## src/rtl/multi_cycle_ctrl_pkg.sv

```systemverilog
// Shared control encodings for the multi-cycle controller.
// State, instruction-class, mux-select, ALU and extender codes.
package multi_cycle_ctrl_pkg;

  typedef enum logic [2:0] {
    S_FETCH,
    S_DECODE,
    S_EXE,
    S_MEM,
    S_WB
  } state_t;

  typedef enum logic [3:0] {
    C_RTYPE,
    C_ORI,
    C_ADDIU,
    C_LUI,
    C_LW,
    C_SW,
    C_BEQ,
    C_J,
    C_JAL,
    C_ILL
  } cls_t;

  localparam logic [5:0] OP_RTYPE = 6'b000000;
  localparam logic [5:0] OP_ORI   = 6'b001101;
  localparam logic [5:0] OP_ADDIU = 6'b001001;
  localparam logic [5:0] OP_LUI   = 6'b001111;
  localparam logic [5:0] OP_LW    = 6'b100011;
  localparam logic [5:0] OP_SW    = 6'b101011;
  localparam logic [5:0] OP_BEQ   = 6'b000100;
  localparam logic [5:0] OP_J     = 6'b000010;
  localparam logic [5:0] OP_JAL   = 6'b000011;

  localparam logic [5:0] FN_ADDU = 6'b100001;
  localparam logic [5:0] FN_SUBU = 6'b100011;
  localparam logic [5:0] FN_SLT  = 6'b101010;
  localparam logic [5:0] FN_AND  = 6'b100100;
  localparam logic [5:0] FN_OR   = 6'b100101;

  localparam logic [1:0] NPC_PC4 = 2'b00;
  localparam logic [1:0] NPC_BR  = 2'b01;
  localparam logic [1:0] NPC_JMP = 2'b10;

  localparam logic [1:0] RD_RT = 2'b00;
  localparam logic [1:0] RD_RD = 2'b01;
  localparam logic [1:0] RD_RA = 2'b10;

  localparam logic [1:0] WD_ALU = 2'b00;
  localparam logic [1:0] WD_MEM = 2'b01;
  localparam logic [1:0] WD_PC4 = 2'b10;

  localparam logic [1:0] EXT_ZERO    = 2'b00;
  localparam logic [1:0] EXT_SIGNED  = 2'b01;
  localparam logic [1:0] EXT_HIGHPOS = 2'b10;

  localparam logic [2:0] ALU_ADD = 3'b000;
  localparam logic [2:0] ALU_SUB = 3'b001;
  localparam logic [2:0] ALU_AND = 3'b010;
  localparam logic [2:0] ALU_OR  = 3'b011;
  localparam logic [2:0] ALU_SLT = 3'b100;
  localparam logic [2:0] ALU_LUI = 3'b101;

  function automatic logic is_itype(cls_t c);
    return (c == C_ORI) || (c == C_ADDIU) ||
           (c == C_LUI) || (c == C_LW) ||
           (c == C_SW);
  endfunction

  function automatic logic [1:0] ext_sel(cls_t c);
    logic [1:0] e;
    unique case (c)
      C_LUI:   e = EXT_HIGHPOS;
      C_ADDIU,
      C_LW,
      C_SW,
      C_BEQ:   e = EXT_SIGNED;
      default: e = EXT_ZERO;
    endcase
    return e;
  endfunction

endpackage

```

## src/rtl/multi_cycle_ctrl_decode.sv

```systemverilog
// Op/Funct to instruction class and ALU operation.
// Purely combinational; anything unrecognised maps to C_ILL.
module ctrl_decode
  import multi_cycle_ctrl_pkg::*;
(
  input  logic [5:0] Op,
  input  logic [5:0] Funct,
  output cls_t       cls,
  output logic [2:0] alu_op
);

  always_comb begin
    cls    = C_ILL;
    alu_op = ALU_ADD;
    unique case (Op)
      OP_RTYPE: begin
        unique case (Funct)
          FN_ADDU: begin cls = C_RTYPE; alu_op = ALU_ADD; end
          FN_SUBU: begin cls = C_RTYPE; alu_op = ALU_SUB; end
          FN_SLT:  begin cls = C_RTYPE; alu_op = ALU_SLT; end
          FN_AND:  begin cls = C_RTYPE; alu_op = ALU_AND; end
          FN_OR:   begin cls = C_RTYPE; alu_op = ALU_OR;  end
          default: cls = C_ILL;
        endcase
      end
      OP_ORI:   begin cls = C_ORI;   alu_op = ALU_OR;  end
      OP_ADDIU: begin cls = C_ADDIU; alu_op = ALU_ADD; end
      OP_LUI:   begin cls = C_LUI;   alu_op = ALU_LUI; end
      OP_LW:    begin cls = C_LW;    alu_op = ALU_ADD; end
      OP_SW:    begin cls = C_SW;    alu_op = ALU_ADD; end
      OP_BEQ:   begin cls = C_BEQ;   alu_op = ALU_SUB; end
      OP_J:     cls = C_J;
      OP_JAL:   cls = C_JAL;
      default:  cls = C_ILL;
    endcase
  end

endmodule

```

## src/rtl/multi_cycle_ctrl.sv

```systemverilog
// Multi-cycle MIPS-subset controller: FETCH/DECODE/EXE/MEM/WB FSM
// with Moore-decoded datapath controls and a retired-instruction count.
module multi_cycle_ctrl
  import multi_cycle_ctrl_pkg::*;
(
  input  logic        clk,
  input  logic        rst,
  input  logic [5:0]  Op,
  input  logic [5:0]  Funct,
  input  logic        Zero,
  input  logic        MemReady,
  output logic        PCWr,
  output logic [1:0]  NPCOp,
  output logic        IRWr,
  output logic        RegWr,
  output logic        MemWr,
  output logic [1:0]  ExtOp,
  output logic        ALUSrcB,
  output logic [2:0]  ALUOp,
  output logic [1:0]  RegDst,
  output logic [1:0]  WDSel,
  output logic        Illegal,
  output logic [31:0] InstrCnt
);

  state_t     state;
  state_t     nstate;
  cls_t       cls;
  logic [2:0] alu_op;
  logic       retire;

  ctrl_decode u_decode (
    .Op     (Op),
    .Funct  (Funct),
    .cls    (cls),
    .alu_op (alu_op)
  );

  always_ff @(posedge clk or posedge rst) begin
    if (rst) begin
      state    <= S_FETCH;
      InstrCnt <= '0;
    end else begin
      state <= nstate;
      if (retire) InstrCnt <= InstrCnt + 32'd1;
    end
  end

  always_comb begin
    nstate  = state;
    retire  = 1'b0;
    PCWr    = 1'b0;
    NPCOp   = NPC_PC4;
    IRWr    = 1'b0;
    RegWr   = 1'b0;
    MemWr   = 1'b0;
    ExtOp   = EXT_ZERO;
    ALUSrcB = 1'b0;
    ALUOp   = ALU_ADD;
    RegDst  = RD_RT;
    WDSel   = WD_ALU;
    Illegal = 1'b0;
    unique case (state)
      S_FETCH: begin
        IRWr   = 1'b1;
        PCWr   = 1'b1;
        nstate = S_DECODE;
      end
      S_DECODE: begin
        unique case (cls)
          C_ILL: begin
            Illegal = 1'b1;
            nstate  = S_FETCH;
          end
          C_J: begin
            PCWr   = 1'b1;
            NPCOp  = NPC_JMP;
            nstate = S_FETCH;
            retire = 1'b1;
          end
          C_JAL: begin
            PCWr   = 1'b1;
            NPCOp  = NPC_JMP;
            nstate = S_WB;
          end
          default: nstate = S_EXE;
        endcase
      end
      S_EXE: begin
        ALUOp   = alu_op;
        ALUSrcB = is_itype(cls);
        ExtOp   = ext_sel(cls);
        unique case (1'b1)
          cls == C_BEQ: begin
            PCWr   = Zero;
            NPCOp  = NPC_BR;
            nstate = S_FETCH;
            retire = 1'b1;
          end
          cls == C_LW,
          cls == C_SW: nstate = S_MEM;
          default:     nstate = S_WB;
        endcase
      end
      S_MEM: begin
        ExtOp = ext_sel(cls);
        MemWr = (cls == C_SW);
        if (MemReady) begin
          if (cls == C_LW) begin
            nstate = S_WB;
          end else begin
            nstate = S_FETCH;
            retire = 1'b1;
          end
        end
      end
      S_WB: begin
        RegWr = 1'b1;
        unique case (1'b1)
          cls == C_RTYPE: RegDst = RD_RD;
          cls == C_JAL:   RegDst = RD_RA;
          default:        RegDst = RD_RT;
        endcase
        unique case (1'b1)
          cls == C_LW:  WDSel = WD_MEM;
          cls == C_JAL: WDSel = WD_PC4;
          default:      WDSel = WD_ALU;
        endcase
        nstate = S_FETCH;
        retire = 1'b1;
      end
      default: nstate = S_FETCH;
    endcase
  end

endmodule

```

## config.mk

```make
export PLATFORM = ihp-sg13g2
export DESIGN_NAME = multi_cycle_ctrl
export DESIGN_NICKNAME = d
export VERILOG_FILES = /design/src/rtl/multi_cycle_ctrl_pkg.sv /design/src/rtl/multi_cycle_ctrl_decode.sv /design/src/rtl/multi_cycle_ctrl.sv
export SDC_FILE = /design/constraint.sdc
export NUM_CORES = 1
export LEC_CHECK = 0
export ABC_AREA = 1
export ABC_CLOCK_PERIOD_IN_PS = 2000
export BUFFER_PORTS_ARGS = -buffer_cell sg13g2_buf_4
export CAP_MARGIN = 20
export CORE_AREA = 24 24 120 104
export CTS_CLUSTER_SIZE = 6
export DETAILED_ROUTE_END_ITERATION = 7
export DIE_AREA = 0 0 144 128
export PLACE_DENSITY = 0.8
export SETUP_SLACK_MARGIN = 0.02
export SYNTH_ARGS = -nofsm -noshare
export SYNTH_HDL_FRONTEND = slang
export SYNTH_HIERARCHICAL = 1
export SYNTH_SLANG_ARGS = --single-unit
```

## constraint.sdc

```tcl
create_clock -name clk -period 2 [get_ports clk]
set_input_delay 0.2 -clock clk [delete_from_list [all_inputs] [get_ports clk]]
set_output_delay 0.2 -clock clk [all_outputs]
set_load 0.01 [all_outputs]
```

# After elaboration in Yosys (flattened, before gate mapping)
# Cells that the tools add are included.
# op_classes
n_mux,33
eq_ne,27
reduce_logical,13
add_sub_neg,1
# op_table
cell,count
equality test 6 bit (second input constant),7
one-hot mux 3 bit (4 select lines),3
one-hot mux 4 bit (9 select lines),1
adder 32 x 1 -> 32 bit (second input constant),1
equality test 6 x 4 -> 1 bit (second input constant),3
equality test 4 x 3 -> 1 bit (second input constant),4
one-hot mux 2 bit (2 select lines),4
2-to-1 mux 1 bit,13
equality test 6 x 2 -> 1 bit (second input constant),2
one-hot mux 3 bit (2 select lines),2
2-to-1 mux 3 bit,3
equality test 4 x 2 -> 1 bit (second input constant),2
equality test 4 bit (second input constant),2
2-to-1 mux 2 bit,4
OR reduction 2 bit,4
equality test 3 x 2 -> 1 bit (second input constant),2
equality test 6 x 3 -> 1 bit (second input constant),1
zero test 6 bit,1
OR reduction 5 bit,1
equality test 4 x 1 -> 1 bit (second input constant),1
zero test 4 bit,1
logical OR 1 bit,4
2-to-1 mux 4 bit,1
one-hot mux 1 bit (4 select lines),1
6 further kinds,6
# word_totals
regBits,35
output_inout_bits,49
wordCells,76

# Logic depth before layout (Yosys ltp)
# Gate-level depths: netlist of run 1.
# depth
ltp_word,10
depth_mapped,21

# Hierarchy
# Netlist of run 1, hierarchy kept.
# by_module_without_submodules
mod,instances,area_per_inst_um2,cells_per_inst,seq_area_each_um2
multi_cycle_ctrl,1,3311.2,221,1714.6
ctrl_decode,1,509.8,63,0.0

# Least setup slack after synthesis of run 1
# No wires, ideal clock.
# synth_path
path_kind,input-to-reg
start,input port Op[4]
end,register InstrCnt[24]
t_required_ns,1.877
path_slack_ns,0.370
arrival_time_ns,1.507
n_path_buf,1
setup_time_ns,0.123
path_stages,15
path_cell_list,nor2_2 nand3_1 nand2_1 nor2_1 nand2_2 nand3_1 nor2_1 nand3_1 nand3_1 buf_4 nand3_1 nor2b_2 nand2_2 nor2_1 a21oi_1
# synth_via
elab_chain_len,6
elab_cells_between_ends,18
# synth_lines
element,line_no,source
"start, declared",multi_cycle_ctrl.sv:8,"input logic [5:0] Op,"
equality test 6 x 2 -> 1 bit (tied with other cells),multi_cycle_ctrl_decode.sv:15,unique case (Op)
one-hot mux 4 bit (9 select lines) *,multi_cycle_ctrl_decode.sv:15,
net cls[0],multi_cycle_ctrl.sv:28,cls_t cls;
equality test 4 x 3 -> 1 bit,multi_cycle_ctrl.sv:109,if (cls == C_LW) begin
2-to-1 mux 1 bit,multi_cycle_ctrl.sv:109,
2-to-1 mux 1 bit,multi_cycle_ctrl.sv:108,if (MemReady) begin
one-hot mux 1 bit (4 select lines) *,multi_cycle_ctrl.sv:63,unique case (state)
"end signal, assigned",multi_cycle_ctrl.sv:45,if (retire) InstrCnt <= InstrCnt + 32'd1;
"end, declared",multi_cycle_ctrl.sv:23,output logic [31:0] InstrCnt
# Mark *: on every way through the listed nets, which the timed path passes. The rest lies on a longest branch.
# A chain may end at the register's enable or synchronous reset.

# Worst setup path after layout of run 1
# layout_path
start,input port Op[2]
end,register InstrCnt[9]
# Same word-level chain as after synthesis.

==> flow_metrics.py, run 1 <==
metrics = {
    "placement": {
        "place_area_um2": 4790,
        "place_inst": 354,
        "io_buffers": 64,
        "dp_hpwl_um": 6770,
        "place_congestion": 0.520,
    },
    "clock_tree": {
        "cts_setup_buffers": 0,
        "path_clk_slew_ns": 0.04,
        "cts_made_buffers": 9,
        "cts_tree": "built",
        "clock_sinks": 35,
        "cts-root-buf": "buf_4",
        "cts.repair.resized": 0,
        "ctsHoldBuffers": 0,
        "clk_latency_ns": 0.22,
        "htree_levels": 3,
        "clockBufferDepth": 2,
    },
    "min_path": {
        "worstHoldPathType": "in -> reg",
    },
    "sta": {
        "period_needed_ns": 1.74,
        "hold_violations": 0,
        "clock.fmax_ghz": 0.573,
        "hold_slack_ns": 0.199,
        "final-setup-viol-count": 0,
        "setup_tns_ns": 0,
        "rsz0062_at_grt": "no",
        "fin_crit_sh": 0.872,
        "drv_fanout": 0,
        "slew_headroom": 0.896,
        "slew_viol_final": 0,
        "clock_skew_ns": 0.00471,
        "tightest_slew_ns": 0.262,
    },
    "final_layout": {
        "mostFrequentLayoutCells": "buf_4 (73), inv_1 (53), nand2_1 (39)",
        "drive_above_1_share": 0.250,
        "num-nets-final": 381,
        "instances_no_fill": 368,
        "synthToLayoutAreaGrowth_pct": 29.5,
        "filler_cell_count": 386,
        "antenna_cells": 0,
        "final_common_cell": "buf_4",
        "design_area_um2": 4950,
    },
    "setup_path": {
        "cp_max_fo": 8,
        "cpPeakStageDelay_ns": 0.16,
        "critPathArrivalTime_ns": 1.84,
        "critPathTopFamily": "simple AND/OR/NAND/NOR gates",
        "cp-start-kind": "primary input",
        "required_ns": 2.09,
        "end_kind": "register",
        "crit_buf_inv": 5,
        "crit_top_cell": "nand3_1",
        "worstSetupPathType": "in -> reg",
        "cpMaxStageDelayCell": "nor3_1",
        "path_cells": "buf_4 > inv_4 > nor3_1 > nand2_2 > nand2_1 > nor2b_1 > nand2_2 > nand3_1 > inv_1 > nand2_2 > inv_1 > nand3_1 > nand3_1 > buf_2 > nand2_1 > nor2b_1 > nand3_1 > a22oi_1",
    },
    "global_route": {
        "overflow": 0,
        "first_global_vias": 2076,
        "globalRouteTotalUtil": 0.0593,
        "grt_pass1_wl_um": 12600,
        "antenna_found_initial": 0,
        "grt_max_degree": 9,
    },
    "floorplanning": {
        "die_y_um": 128,
        "num_io_pins": 65,
        "num_rows": 20,
        "taps": 0,
        "fp.dieW_um": 144,
        "initial_core_util": 0.526,
        "core-area_um2": 7260,
        "die_area_um2": 18400,
    },
    "synth": {
        "yosysWarningCount": 4,
        "syn-num-nets": 300,
        "yosysUniqueCellTypes": 27,
        "syn-cell-area_um2": 3820,
        "syn_inst": 284,
        "ys_seq_elements": 35,
        "avgSynthCellArea_um2": 13.5,
        "yosysSeqAreaShare": 0.449,
    },
    "power_and_ir_drop": {
        "peakVddDrop_v": 0.00260,
        "power_mw": 1.72,
        "p_per_area_nw_per_um2": 347,
        "p_leak_nw": 173,
    },
    "flow_run": {
        "maxCapViolCount": 0,
    },
    "routing": {
        "drtIter0Drc": 99,
        "first_pass_iters": 4,
        "vias": 2000,
        "viasPerCell": 5.43,
        "post_drt_wl_per_cell_um": 21.2,
        "post-route-drc-count": 0,
        "wl_um": 7810,
        "ant_nets": 0,
    },
    "outcome": {
        "status": "complete, no violations",
    },
}
==> power breakdown <==
part           internal [mW]  total (mW)  switching (mW)
clock network          0.172       0.330           0.158
registers               1.01        1.06          0.0485
logic                  0.164       0.334           0.170
==> path summary, 6_finish.rpt <==
kind / cells past startpoint / to / startpoint / slack (ns)
setup / recovery: 18 / InstrCnt[9] / Op[2] / 0.26
hold reg to reg: 2 / InstrCnt[15] / InstrCnt[15] / 0.30
max in group asynchronous: 4 / InstrCnt[6] / rst / 1.20
hold / removal: 3 / state[2] / MemReady / 0.20
min in group asynchronous: 2 / state[2] / rst / 0.28
setup reg to reg: 9 / InstrCnt[9] / state[1] / 0.57
==> registers in the layout (all words and copies together) (netlist names) <==
| register | flops |
|---|---|
| state | 3 |
| InstrCnt | 32 |
==> worst min-delay path, cell delays in order <==
cell    delay, ns
buf_4        0.06
nor2_1       0.08
nor2_1       0.05
==> Yosys cell counts <==
cell / n / area, µm²
nand2_1: 40 / 290
nor2_1: 38 / 276
nor3_2: 3 / 49.0
a21oi_1: 15 / 136
nor2_2: 5 / 54.4
a22oi_1: 1 / 10.8
nand3_1: 30 / 272
nand2b_2: 1 / 14.5
inv_1: 48 / 261
and3_1: 1 / 12.7
buf_1: 1 / 7.26
o21ai_1: 3 / 27.2
inv_2: 1 / 7.26
xnor2_1: 13 / 189
nand2_2: 4 / 43.5
nor2b_2: 1 / 12.7
nor2b_1: 12 / 109
nand4_1: 4 / 43.5
nand2b_1: 4 / 36.3
inv_4: 2 / 21.8
nand3b_1: 1 / 12.7
xor2_1: 3 / 43.5
nor4_1: 1 / 10.9
dfrbpq_1: 35 / 1710
nor3_1: 15 / 136
buf_4: 1 / 14.5
a221oi_1: 1 / 14.5
==> stage by stage <==
step / setup slack, ns / utilization
after floorplan: 0.370 / -
after global placement: 0.0704 / 0.660
after detailed placement: -0.0452 / 0.660
after CTS: 0.182 / 0.681
after global routing: 0.0411 / 0.682
final: 0.256 / 0.682
==> logic make-up (layout without fill, tap and decap cells) <==
family                 count (synthesis)  count (layout)  synth area share
AND/OR/NAND/NOR                      160             160             0.359
XOR/XNOR                              16              16            0.0608
buffers and inverters                 53             137            0.0817
flip-flops                            35              35             0.449
AO/OA/AOI/OAI                         20              20            0.0494
==> layout make-up <==
cell class | count | area, µm² | area share
Multi-Input combinational cell | 196 | 1800 | 0.363
Sequential cell | 35 | 1710 | 0.346
Timing Repair Buffer | 72 | 989 | 0.200
Inverter | 51 | 290 | 0.0587
Clock buffer | 9 | 131 | 0.0264
Clock inverter | 5 | 27.2 | 0.00550
==> routing by layer <==
metal,GRT usage,up-vias,wire (µm)
Metal4,0,0,98
Metal3,0.0905,14,3340
Metal2,0.156,895,4370
Metal5,0,-,0
Metal1,-,1091,-
No activity file was read; power rests on OpenSTA's default activity.
==> run 2, diff against run 1 <==
--- a/config.mk
+++ b/config.mk
@@ -9,11 +9,11 @@
 export ABC_CLOCK_PERIOD_IN_PS = 2000
 export BUFFER_PORTS_ARGS = -buffer_cell sg13g2_buf_4
 export CAP_MARGIN = 20
-export CORE_AREA = 24 24 120 104
+export CORE_AREA = 24 24 129 111
 export CTS_CLUSTER_SIZE = 6
 export DETAILED_ROUTE_END_ITERATION = 7
-export DIE_AREA = 0 0 144 128
-export PLACE_DENSITY = 0.8
+export DIE_AREA = 0 0 153 135
+export PLACE_DENSITY = 0.69
 export SETUP_SLACK_MARGIN = 0.02
 export SYNTH_ARGS = -nofsm -noshare
 export SYNTH_HDL_FRONTEND = slang
==> run 2 against run 1 <==
Effect of this change: design area about the same; total power increased by 0.39%; maximum frequency down 1.0%; first-iteration DRC count up 41%; die area up 12%; register-to-register slack is essentially flat; global-route usage is 0.57 points lower; setup slack lost 0.018 ns; wire length grew 0.74%; final cell count unchanged; clock skew is 0.00054 ns lower; clock power grew 2%; largest power group unchanged; highest routed layer is now Metal5.
==> flow_metrics.py, run 2 (synthesized netlist as in run 1, its figures left out) <==
metrics = {
    "placement": {
        "io_buffers": 64,
        "place_congestion": 0.494,
        "dpl_worst_slack_ns": 0.0203,
        "dp_hpwl_um": 6620,
        "place_area_um2": 4790,
        "place_inst": 354,
    },
    "floorplanning": {
        "fp.dieW_um": 153,
        "initial_core_util": 0.439,
        "taps": 0,
        "die_y_um": 135,
        "num_io_pins": 65,
        "die_area_um2": 20700,
        "num_rows": 22,
        "core-area_um2": 8700,
    },
    "routing": {
        "wl_metal3_um": 3220,
        "dr_wl_metal4_um": 72,
        "metal2Wirelength_um": 4560,
        "first_pass_iters": 4,
        "post_drt_wl_per_cell_um": 21.4,
        "ant_nets": 0,
        "vias": 1965,
        "drtIter0Drc": 140,
        "post-route-drc-count": 0,
        "wl_um": 7870,
        "viasPerCell": 5.34,
    },
    "global_route": {
        "grt_pass1_wl_um": 12300,
        "metal4_usage": 0,
        "use_metal3": 0.0821,
        "top_usage_layer": "Metal2",
        "antenna_found_initial": 0,
        "grt_max_degree": 9,
        "first_global_vias": 2059,
        "overflow": 0,
        "globalRouteTotalUtil": 0.0537,
        "grt_use_metal2": 0.140,
    },
    "final_layout": {
        "instances_no_fill": 368,
        "top_register": "InstrCnt",
        "mostFrequentLayoutCells": "buf_4 (73), inv_1 (53), nand2_1 (40)",
        "drive_above_1_share": 0.247,
        "largest_reg_flops": 32,
        "synthToLayoutAreaGrowth_pct": 29.4,
        "reg_top3": "InstrCnt: 32 flops, state: 3 flops",
        "antenna_cells": 0,
        "num-nets-final": 381,
        "final_common_cell": "buf_4",
        "design_area_um2": 4950,
    },
    "sta": {
        "clock_skew_ns": 0.00417,
        "slew_headroom": 0.888,
        "drv_fanout": 0,
        "rsz0062_at_grt": "no",
        "slew_viol_final": 0,
        "final-setup-viol-count": 0,
        "clock.fmax_ghz": 0.567,
        "period_needed_ns": 1.76,
        "tightest_slew_ns": 0.282,
        "setup_ws_ns": 0.238,
        "hold_violations": 0,
        "setup_tns_ns": 0,
        "fin_crit_sh": 0.881,
    },
    "setup_path": {
        "r2r_start": "InstrCnt[0]",
        "required_ns": 2.10,
        "reg2reg_to": "InstrCnt[13]",
        "critPathArrivalTime_ns": 1.86,
        "r2r_setup_slack_ns": 0.57,
        "cp_max_fo": 8,
        "end_kind": "register",
        "cp-start-kind": "primary input",
        "worstSetupPathType": "in -> reg",
        "ff2ff_path_depth": 8,
    },
    "clock_tree": {
        "cts_setup_buffers": 0,
        "clockBufferDepth": 2,
        "cts.repair.resized": 0,
        "clk_latency_ns": 0.22,
        "cts_made_buffers": 9,
        "path_clk_slew_ns": 0.04,
        "cts-root-buf": "buf_4",
        "cts_tree": "built",
        "htree_levels": 3,
        "clock_sinks": 35,
        "ctsHoldBuffers": 0,
    },
    "power_and_ir_drop": {
        "seqPwrFrac": 0.612,
        "peakVddDrop_v": 0.00313,
        "swShare": 0.222,
        "p_leak_nw": 261,
        "power_frac_clock": 0.194,
        "p_per_area_nw_per_um2": 349,
        "intPower_mw": 1.34,
        "switching_power_mw": 0.383,
        "combPwrFrac": 0.193,
    },
    "flow_run": {
        "maxCapViolCount": 0,
    },
    "min_path": {
        "min_to": "state[2]",
        "hold_path_depth": 3,
        "worstHoldStart": "MemReady",
        "worstHoldPathType": "in -> reg",
    },
    "outcome": {
        "status": "complete, no violations",
    },
}
run 2: cell types whose count changed in the layout (fill, tap and decap cells not counted):
| cell | previous run | this run |
|---|---|---|
| nand2_1 | 39 | 40 |
| nand2_2 | 5 | 4 |
run 2: worst max path at each step:
stage,endpoint,cells after the start,slack [ns],from
after floorplan,InstrCnt[24],15,0.37,Op[4]
after global placement,InstrCnt[6],19,0.08,Op[2]
after detailed placement,InstrCnt[9],18,0.02,Op[2]
after CTS,InstrCnt[9],18,0.26,Op[2]
after global routing,InstrCnt[6],21,0.05,Op[2]
final,InstrCnt[9],18,0.24,Op[2]
run 2: power groups by stage:
stage,clock network (mW),logic (mW),registers [mW]
2_1_floorplan,0,0.162,1.07
3_3_place_gp,0,0.336,1.07
3_5_place_dp,0,0.340,1.07
4_1_cts,0.345,0.342,1.06
5_1_grt,0.377,0.373,1.06
6_report,0.336,0.333,1.06
run 2: cell type report:
class	instances	area [µm²]
Fill cell	510	3760
Inverter	51	290
Multi-Input combinational cell	196	1790
Clock inverter	5	27.2
Timing Repair Buffer	72	989
Sequential cell	35	1710
Clock buffer	9	131
run 2: per-stage QoR:
stage,utilization,power [mW],hold slack (ns)
after global placement,0.550,1.40,0.295
after global routing,0.568,1.81,0.179
after CTS,0.568,1.75,0.180
after detailed placement,0.550,1.41,0.292
final,0.568,1.73,0.195
after floorplan,-,1.23,0.297
run 2: worst max-delay path, stage by stage:
cell,delay [ns]
buf_4,0.08
inv_4,0.02
nor3_1,0.12
nand2_1,0.14
nand2_1,0.06
nor2b_1,0.06
nand2_2,0.04
nand3_1,0.08
inv_1,0.07
nand2_2,0.07
inv_1,0.08
nand3_1,0.11
nand3_1,0.11
buf_2,0.15
nand2_1,0.11
nor2b_1,0.16
nand3_1,0.11
a22oi_1,0.08
run 2: routing by layer:
layer,up-vias,part of all wire
Metal5,-,0.0015
Metal1,1086,-
Metal4,2,0.0092
Metal3,25,0.41
Metal2,852,0.58
==> run 3, diff against run 2 <==
--- a/config.mk
+++ b/config.mk
@@ -6,7 +6,7 @@
 export NUM_CORES = 1
 export LEC_CHECK = 0
 export ABC_AREA = 1
-export ABC_CLOCK_PERIOD_IN_PS = 2000
+export ABC_CLOCK_PERIOD_IN_PS = 1920
 export BUFFER_PORTS_ARGS = -buffer_cell sg13g2_buf_4
 export CAP_MARGIN = 20
 export CORE_AREA = 24 24 129 111
@@ -14,6 +14,7 @@
 export DETAILED_ROUTE_END_ITERATION = 7
 export DIE_AREA = 0 0 153 135
 export PLACE_DENSITY = 0.69
+export REMOVE_ABC_BUFFERS = 1
 export SETUP_SLACK_MARGIN = 0.02
 export SYNTH_ARGS = -nofsm -noshare
 export SYNTH_HDL_FRONTEND = slang
==> constraint.sdc (replaced) <==
create_clock -name clk -period 1.92 [get_ports clk]
set_input_delay 0.192 -clock clk [delete_from_list [all_inputs] [get_ports clk]]
set_output_delay 0.192 -clock clk [all_outputs]
set_load 0.01 [all_outputs]
==> run 3 against run 2 <==
Effect of this change: utilization is 0.73 points higher; die area stayed put; clock power is 4% higher; combinational power is 4% higher; final cell count is 1.9% higher; largest cell class unchanged; largest power group unchanged.
==> flow_metrics.py, run 3 (synthesized netlist as in run 1, its figures left out) <==
metrics = {
    "outcome": {
        "status": "complete, no violations",
    },
    "routing": {
        "post_drt_wl_per_cell_um": 21.1,
        "vias": 1915,
        "dr_wl_metal4_um": 13,
        "wl_um": 7910,
        "post-route-drc-count": 0,
        "wl_metal3_um": 3470,
        "drtIter0Drc": 100,
        "first_pass_iters": 4,
        "ant_nets": 0,
        "viasPerCell": 5.11,
        "metal2Wirelength_um": 4420,
    },
    "clock_tree": {
        "clock_sinks": 35,
        "cts_made_buffers": 9,
        "clk_latency_ns": 0.22,
        "clockBufferDepth": 2,
        "ctsHoldBuffers": 0,
        "cts-root-buf": "buf_4",
        "path_clk_slew_ns": 0.04,
        "cts_tree": "built",
        "htree_levels": 3,
    },
    "final_layout": {
        "synthToLayoutAreaGrowth_pct": 31.1,
        "antenna_cells": 0,
        "design_area_um2": 5010,
        "final_common_cell": "buf_4",
        "top_register": "InstrCnt",
        "final_core_util": 0.576,
        "reg_top3": "InstrCnt: 32 flops, state: 3 flops",
        "instances_no_fill": 375,
        "largest_reg_flops": 32,
        "num-nets-final": 388,
        "mostFrequentLayoutCells": "buf_4 (75), inv_1 (53), nand2_1 (40)",
        "drive_above_1_share": 0.245,
    },
    "floorplanning": {
        "die_area_um2": 20700,
        "initial_core_util": 0.439,
        "num_rows": 22,
        "die_y_um": 135,
        "num_io_pins": 65,
        "taps": 0,
        "core-area_um2": 8700,
        "fp.dieW_um": 153,
    },
    "power_and_ir_drop": {
        "p_leak_nw": 259,
        "peakVddDrop_v": 0.00362,
        "power_mw": 1.80,
        "p_per_area_nw_per_um2": 359,
    },
    "sta": {
        "period_needed_ns": 1.67,
        "clock.fmax_ghz": 0.597,
        "setup_ws_ns": 0.245,
        "slew_viol_final": 0,
        "final-setup-viol-count": 0,
        "hold_slack_ns": 0.184,
        "clock_skew_ns": 0.00432,
        "rsz0062_at_grt": "yes",
        "hold_violations": 0,
        "drv_fanout": 0,
        "fin_crit_sh": 0.872,
        "tightest_slew_ns": 0.263,
        "setup_tns_ns": 0,
        "slew_headroom": 0.895,
    },
    "placement": {
        "place_inst": 360,
        "place_area_um2": 4830,
        "dp_hpwl_um": 6660,
        "dpl_worst_slack_ns": 0.0133,
        "place_congestion": 0.505,
        "io_buffers": 64,
    },
    "flow_run": {
        "maxCapViolCount": 0,
    },
    "setup_path": {
        "ff2ff_path_depth": 7,
        "end_kind": "register",
        "critPathArrivalTime_ns": 1.77,
        "required_ns": 2.02,
        "cp-start-kind": "primary input",
        "worstSetupPathType": "in -> reg",
        "cp_max_fo": 8,
    },
    "min_path": {
        "worstHoldPathType": "in -> reg",
        "hold_path_depth": 3,
    },
    "global_route": {
        "first_global_vias": 2056,
        "overflow": 0,
        "globalRouteTotalUtil": 0.0532,
        "grt_max_degree": 9,
        "grt_pass1_wl_um": 12300,
        "antenna_found_initial": 0,
    },
}
## run 3: critical path, cell delays in order
cell and delay [ns]:
buf_4 0.08, nand2_1 0.09, nor2_1 0.10, nand2_1 0.08, nand2_1 0.05, nor2_1 0.05, nand2_2 0.04, nand3_1 0.09
inv_1 0.08, nand2_2 0.06, inv_1 0.08, nand3_1 0.11, nand3_1 0.11, buf_4 0.14, nand2_1 0.09, inv_1 0.06
nand2_1 0.08, nor2b_1 0.07, nor2_1 0.04, nor2_1 0.06
## run 3: routing by layer
layer | track usage | vias up | share of wire
Metal1 | - | 1102 | -
Metal2 | 0.132 | 807 | 0.56
Metal5 | 0 | - | 0
Metal4 | 0 | 0 | 0.0016
Metal3 | 0.0866 | 6 | 0.44
## run 3: cell type report
type | count | area, µm²
clock buffer | 9 | 131
clock inverter | 5 | 27.2
fill | 501 | 3690
inverter | 51 | 290
multi-input combinational | 196 | 1790
sequential | 35 | 1710
timing repair buffer | 79 | 1050
## run 3: path summary, 6_finish.rpt
check                            start           end  slack (ns)
setup / recovery                 Op[1]   InstrCnt[6]        0.25
hold / removal                MemReady      state[2]        0.18
setup reg to reg           InstrCnt[0]  InstrCnt[13]        0.47
hold reg to reg            InstrCnt[2]   InstrCnt[2]        0.31
max in group asynchronous          rst      state[2]        1.19
min in group asynchronous          rst  InstrCnt[31]        0.33
## run 3: power breakdown
group	internal, mW	switching (mW)	total, mW
sequential	1.05	0.0527	1.10
combinational	0.174	0.173	0.347
clock	0.179	0.168	0.348
## run 3: timing repair
item                                    4_1_cts  5_1_grt
endpoints found under the hold margin         0        0
gates resized for setup                       0        1
setup buffers                                 0        1
endpoints found under the setup margin        0        2
